[config.mk]
export PLATFORM = ihp-sg13g2
export DESIGN_NAME = apb_slave_mem
export DESIGN_NICKNAME = d
export VERILOG_FILES = /design/src/rtl/apb_slave_mem.sv
export SDC_FILE = /design/constraint.sdc
export NUM_CORES = 2
export LEC_CHECK = 0
export ABC_AREA = 0
export BUFFER_PORTS_ARGS = -buffer_cell sg13g2_buf_2
export CELL_PAD_IN_SITES_DETAIL_PLACEMENT = 1
export CELL_PAD_IN_SITES_GLOBAL_PLACEMENT = 1
export CORE_MARGIN = 24
export CORE_UTILIZATION = 55
export DETAILED_ROUTE_END_ITERATION = 12
export GPL_TIMING_DRIVEN = 0
export PLACE_DENSITY_LB_ADDON = 0.1
export SLEW_MARGIN = 0
export SYNTH_ARGS = -nofsm -noshare
export SYNTH_HDL_FRONTEND = slang
export SYNTH_SLANG_ARGS = --single-unit
export TNS_END_PERCENT = 1
[constraint.sdc]
create_clock -name PCLK -period 1.63 [get_ports PCLK]
set_clock_uncertainty 0.15 [all_clocks]
set_input_delay 0 -clock PCLK [delete_from_list [all_inputs] [get_ports PCLK]]
set_output_delay 0 -clock PCLK [all_outputs]
set_load 0.03 [all_outputs]
[src/rtl/apb_slave_mem.sv]
// APB3 completer backed by a word-addressed register memory.
// Every access phase lasts WAIT_CYCLES+1 cycles. Misaligned or out-of-range
// addresses complete with PSLVERR=1 and leave the memory untouched.
module apb_slave_mem #(
  parameter int unsigned ADDR_WIDTH  = 8,
  parameter int unsigned DATA_WIDTH  = 32,
  parameter int unsigned DEPTH       = 64,
  parameter int unsigned WAIT_CYCLES = 0
) (
  input  logic                  PCLK,
  input  logic                  PRESETn,
  input  logic                  PSEL,
  input  logic                  PENABLE,
  input  logic                  PWRITE,
  input  logic [ADDR_WIDTH-1:0] PADDR,
  input  logic [DATA_WIDTH-1:0] PWDATA,
  output logic                  PREADY,
  output logic [DATA_WIDTH-1:0] PRDATA,
  output logic                  PSLVERR
);

  localparam int unsigned IdxW  = ADDR_WIDTH - 2;
  localparam int unsigned MemAw = (DEPTH > 1) ? $clog2(DEPTH) : 1;

  typedef enum logic [1:0] {StIdle, StWait, StDone} state_e;

  state_e                state_q, state_d;
  logic [3:0]            cnt_q, cnt_d;
  logic                  pready_q, pready_d;
  logic                  pslverr_q, pslverr_d;
  logic [DATA_WIDTH-1:0] prdata_q, prdata_d;
  logic                  write_q, write_d;
  logic [MemAw-1:0]      idx_q, idx_d;
  logic [DATA_WIDTH-1:0] mem_q [DEPTH];

  logic                  setup;
  logic [IdxW-1:0]       setup_idx;
  logic [MemAw-1:0]      setup_mem_idx;
  logic                  setup_err;
  logic                  mem_we;

  // A setup edge restarts the transfer regardless of the current state.
  assign setup         = PSEL & ~PENABLE;
  assign setup_idx     = PADDR[ADDR_WIDTH-1:2];
  assign setup_mem_idx = setup_idx[MemAw-1:0];
  assign setup_err     = (PADDR[1:0] != 2'b00) || (32'(setup_idx) >= DEPTH);

  // State register and registered outputs.
  always_ff @(posedge PCLK or negedge PRESETn) begin
    if (!PRESETn) begin
      state_q   <= StIdle;
      cnt_q     <= '0;
      pready_q  <= 1'b0;
      pslverr_q <= 1'b0;
      prdata_q  <= '0;
      write_q   <= 1'b0;
      idx_q     <= '0;
    end else begin
      state_q   <= state_d;
      cnt_q     <= cnt_d;
      pready_q  <= pready_d;
      pslverr_q <= pslverr_d;
      prdata_q  <= prdata_d;
      write_q   <= write_d;
      idx_q     <= idx_d;
    end
  end

  // Next-state logic.
  always_comb begin
    state_d = state_q;
    if (setup) begin
      state_d = (WAIT_CYCLES == 0) ? StDone : StWait;
    end else begin
      unique case (state_q)
        StIdle: state_d = StIdle;
        StWait: begin
          if (!PSEL) begin
            state_d = StIdle;
          end else if (cnt_q <= 4'd1) begin
            state_d = StDone;
          end
        end
        // Either the completing edge or an abort; both end the transfer.
        StDone: state_d = StIdle;
        default: state_d = StIdle;
      endcase
    end
  end

  // Output, counter and memory-write-enable logic.
  always_comb begin
    cnt_d     = cnt_q;
    pready_d  = pready_q;
    pslverr_d = pslverr_q;
    prdata_d  = prdata_q;
    write_d   = write_q;
    idx_d     = idx_q;
    mem_we    = 1'b0;
    if (setup) begin
      write_d   = PWRITE;
      idx_d     = setup_mem_idx;
      pslverr_d = setup_err;
      prdata_d  = (!PWRITE && !setup_err) ? mem_q[setup_mem_idx] : '0;
      cnt_d     = 4'(WAIT_CYCLES);
      pready_d  = (WAIT_CYCLES == 0);
    end else begin
      unique case (state_q)
        StIdle: ;
        StWait: begin
          if (!PSEL) begin
            cnt_d     = '0;
            pready_d  = 1'b0;
            pslverr_d = 1'b0;
            prdata_d  = '0;
          end else if (PENABLE) begin
            cnt_d = cnt_q - 4'd1;
            if (cnt_q <= 4'd1) begin
              pready_d = 1'b1;
            end
          end
        end
        StDone: begin
          // PSEL=1 here implies PENABLE=1, i.e. the completing edge.
          mem_we    = PSEL && write_q && !pslverr_q;
          cnt_d     = '0;
          pready_d  = 1'b0;
          pslverr_d = 1'b0;
          prdata_d  = '0;
        end
        default: ;
      endcase
    end
  end

  // Word memory; cleared only by reset.
  always_ff @(posedge PCLK or negedge PRESETn) begin
    if (!PRESETn) begin
      mem_q <= '{default: '0};
    end else if (mem_we) begin
      mem_q[idx_q] <= PWDATA;
    end
  end

  assign PREADY  = pready_q;
  assign PSLVERR = pslverr_q;
  assign PRDATA  = prdata_q;

endmodule

==> PnR_summary.wiki <==
{| class="wikitable"
! Metric !! Value
|-
| HPWL Detailed || 524000 µm
|-
| Critical Setup Path Class || input pin to flop
|-
| Min setup slack post-route || -0.369 ns
|-
| Via count of the first global-routing pass || 67630
|-
| Most common cell after layout, fill and taps aside || dfrbpq_1
|-
| Root Driver || buf_16
|-
| Worst Hold Class || input pin to flop
|-
| Max cap viols || 0
|-
| Clock latency at the later pin of the worst-skew pair || 0.47 ns
|-
| Cell family with the largest share of critical-path delay || buffers and inverters
|-
| Clock transition at the register clock pins on the worst setup and hold paths after CTS || 0.02 ns
|-
| Type of element capturing the critical path || flop
|-
| Detailed-route wire length || 685000 µm
|-
| Most common cell type on the critical path || buf_4
|-
| Endpoint with the worst hold slack || PRDATA[28]$_DFFE_PN0P_
|-
| Cell at the slowest stage of the critical path || o21ai_1
|-
| Seq cells post-synth || 2090
|-
| Vias per cell || 9.08
|-
| Violated checks || hold timing, fanout limit, setup timing
|-
| Post-place instance area || 188000 µm²
|-
| Hold-fix buffers, CTS || 69
|-
| Average routed wire per standard cell || 89.4 µm
|-
| Count of vias placed by the detailed router || 69552
|-
| Reported leakage power || 8270 nW
|-
| Hold Startpoint || PWRITE
|-
| Cell count of the worst hold path || 6
|-
| Average cell area after synthesis || 29.3 µm²
|-
| Maximum fanout along the worst path || 9
|-
| Max-slew headroom at the worst pin || 0.687
|-
| Share of cells above drive strength 1 || 0.176
|-
| Remaining antenna violation count || 0
|-
| Max Clock Freq || 0.500 GHz
|-
| Power per cell area || 593 nW/µm²
|-
| Number of buffers on the longest clock path || 4
|-
| Number of tapcells || 0
|-
| Worst reg-to-reg path cell count || 11
|-
| Iteration-0 DRC count of the detailed router || 8066
|-
| Total of warnings raised by yosys || 1
|-
| Synthesized netlist net count || 6212
|-
| Wire length of the first global-routing pass || 860000 µm
|-
| Post-route design area || 217000 µm²
|-
| Detailed Routing Iterations Pass 1 || 5
|-
| Share of synthesized area occupied by flip-flops and latches || 0.567
|-
| Worst Hold Slack || -0.0140 ns
|-
| Reg2reg end || mem_q[688]$_DFFE_PN0P_
|-
| Startpoint type of the worst setup path || input pin
|-
| Setup repair after global routing missed its margin || true
|-
| Crit-path cells || buf_8, buf_2, buf_4, buf_4, buf_4, mux4_1, o21ai_1, o21ai_1, nand3_1, nand3b_1
|-
| Pre-CTS setup slack || -3.37 ns
|-
| Initial antenna violation count || 14
|-
| Worst EP arrival || 2.19 ns
|-
| Synth cell types || 31
|-
| Largest stage delay on the critical path || 0.38 ns
|-
| Global-route usage over all layers || 0.220
|-
| Reg2reg start || state_q[1]$_DFF_PN0_
|-
| Final hold vios || 1
|-
| Final weighted congestion of routability-driven global placement || 0.541
|-
| Utilization of the core after routing || 0.668
|-
| X dimension of the die || 621 µm
|-
| Min cycle time layout || 2.00 ns
|-
| Transition at the pin with the smallest max-transition slack || 0.784 ns
|-
| Combined area of all synthesized cells || 181000 µm²
|-
| Highest ir drop seen on vdd || 12.3 mV
|-
| Number of DRC violations after detailed routing || 0
|-
| Number of placed I/O pins || 79
|-
| Die span in y || 621 µm
|-
| H-tree depth || 6
|-
| FP Rows || 150
|-
| Buffers added on ports || 39
|-
| CTS tree || done
|-
| Register-to-Register Setup Slack || -0.11 ns
|-
| Pins over their fanout limit || 3
|-
| Core area || 325000 µm²
|-
| Req. time, crit path || 1.82 ns
|-
| Grt total ovfl || 0
|-
| Number of failing setup endpoints in the final timing report || 1467
|-
| Synth-to-layout area growth || 20.2%
|-
| Die Outline Area || 386000 µm²
|-
| Total count of max-transition violations in the final report || 0
|-
| Power consumption || 129 mW
|-
| Number of nets in the layout || 7680
|-
| Fin crit share || 1.23
|-
| CTS Buf Count || 343
|-
| Synthesized instance count || 6167
|-
| Result of the run || finished with violations
|-
| Clock sink total || 2090
|-
| Largest net degree at the start of global routing || 17
|-
| Initial core utilization || 0.556
|-
| Leading cell types in the layout, fill and taps excluded || 2089 x dfrbpq_1, 2085 x mux2_1, 900 x buf_1
|-
| Sum of buffers and inverters on the critical path || 5
|}
synth_stat cells (all sizes together):
cell,number,area (µm²)
nand3,57,517
nand2,150,1260
mux4,553,21100
nand3b,3,38.1
nand4,19,207
and2,24,218
o21ai,108,980
buf,749,12900
a221oi,29,421
mux2,2085,37800
nor2,86,635
a22oi,44,477
nor2b,24,218
nor4,11,120
or2,4,36.3
inv,9,50.8
nor3,16,160
dfrbpq,2090,102000
a21oi,28,254
or3,1,12.7
nand2b,74,671
and3,3,38.1
sequential cells by signal, indices dropped and copies added (netlist names):
name,count
PREADY,1
idx_q,6
write_q,1
PRDATA,32
PSLVERR,1
mem_q,2048
state_q,1
logic make-up after synthesis:
family | count (synthesis) | synth area share
flip-flops | 2090 | 0.567
AO/OA/AOI/OAI | 209 | 0.0118
AND/OR/NAND/NOR | 472 | 0.0229
multiplexers | 2638 | 0.326
buffers and inverters | 758 | 0.0720
worst max path at each step:
stage / from / endpoint / slack (ns) / depth (start not counted)
2_1_floorplan: state_q[1]$_DFF_PN0_ / mem_q[10]$_DFFE_PN0P_ / 0.16 / 10
4_1_cts: write_q$_DFFE_PN0P_ / mem_q[151]$_DFFE_PN0P_ / -0.08 / 11
3_3_place_gp: PRESETn / mem_q[1413]$_DFFE_PN0P_ / -24.71 / 1
6_report: PADDR[2] / PRDATA[3]$_DFFE_PN0P_ / -0.37 / 10
3_5_place_dp: PADDR[3] / PRDATA[23]$_DFFE_PN0P_ / -3.37 / 12
5_1_grt: state_q[1]$_DFF_PN0_ / mem_q[253]$_DFFE_PN0P_ / -0.23 / 10
stage by stage:
stage | setup TNS, ns | std cells
final | -66.59 | 7659
after global routing | -220.43 | 7652
after CTS | -41.46 | 7624
after detailed placement | -1202.67 | 7161
after global placement | - | 6206
after floorplan | 0 | 6167
metal layers:
metal / vias up / part of all wire / global-route usage / routed length [µm]
Metal2: 36550 / 0.41 / 0.455 / 283000
Metal1: 28042 / - / - / -
Metal3: 4546 / 0.45 / 0.360 / 306000
Metal5: - / 0.019 / 0.0106 / 13200
Metal4: 414 / 0.12 / 0.0653 / 81800
report_power, final:
group	switching, mW	internal (mW)
clock network	17.2	32.3
logic	4.88	3.14
registers	0.365	70.8
total	22.4	106
timing repair:
item | 4_1_cts | 5_1_grt
gates resized for setup | 1101 | 258
setup endpoints to repair | 1974 | 1999
hold endpoints to repair | 765 | 2
setup buffers | 35 | 28
pin swaps | 41 | 18
layout make-up:
cell class / count / area [µm²]
fillers: 15014 / 108000
repair buffers: 1125 / 17500
plain buffers: 747 / 15300
clock buffers: 362 / 16400
inverters: 9 / 50.8
multi-input cells: 3319 / 65300
diodes: 7 / 38.1
flip-flops and latches: 2090 / 102000
worst reg2reg max path: stages, from the launching register on:
cell and delay (ns):
dfrbpq_2 0.20, nand4_1 0.12, buf_2 0.12, nor3_2 0.11, buf_8 0.13, and2_1 0.12, buf_8 0.09, nand2_2 0.06
buf_8 0.12, buf_8 0.12, buf_8 0.12, mux2_1 0.16
Power figures use the tool's default switching activity.
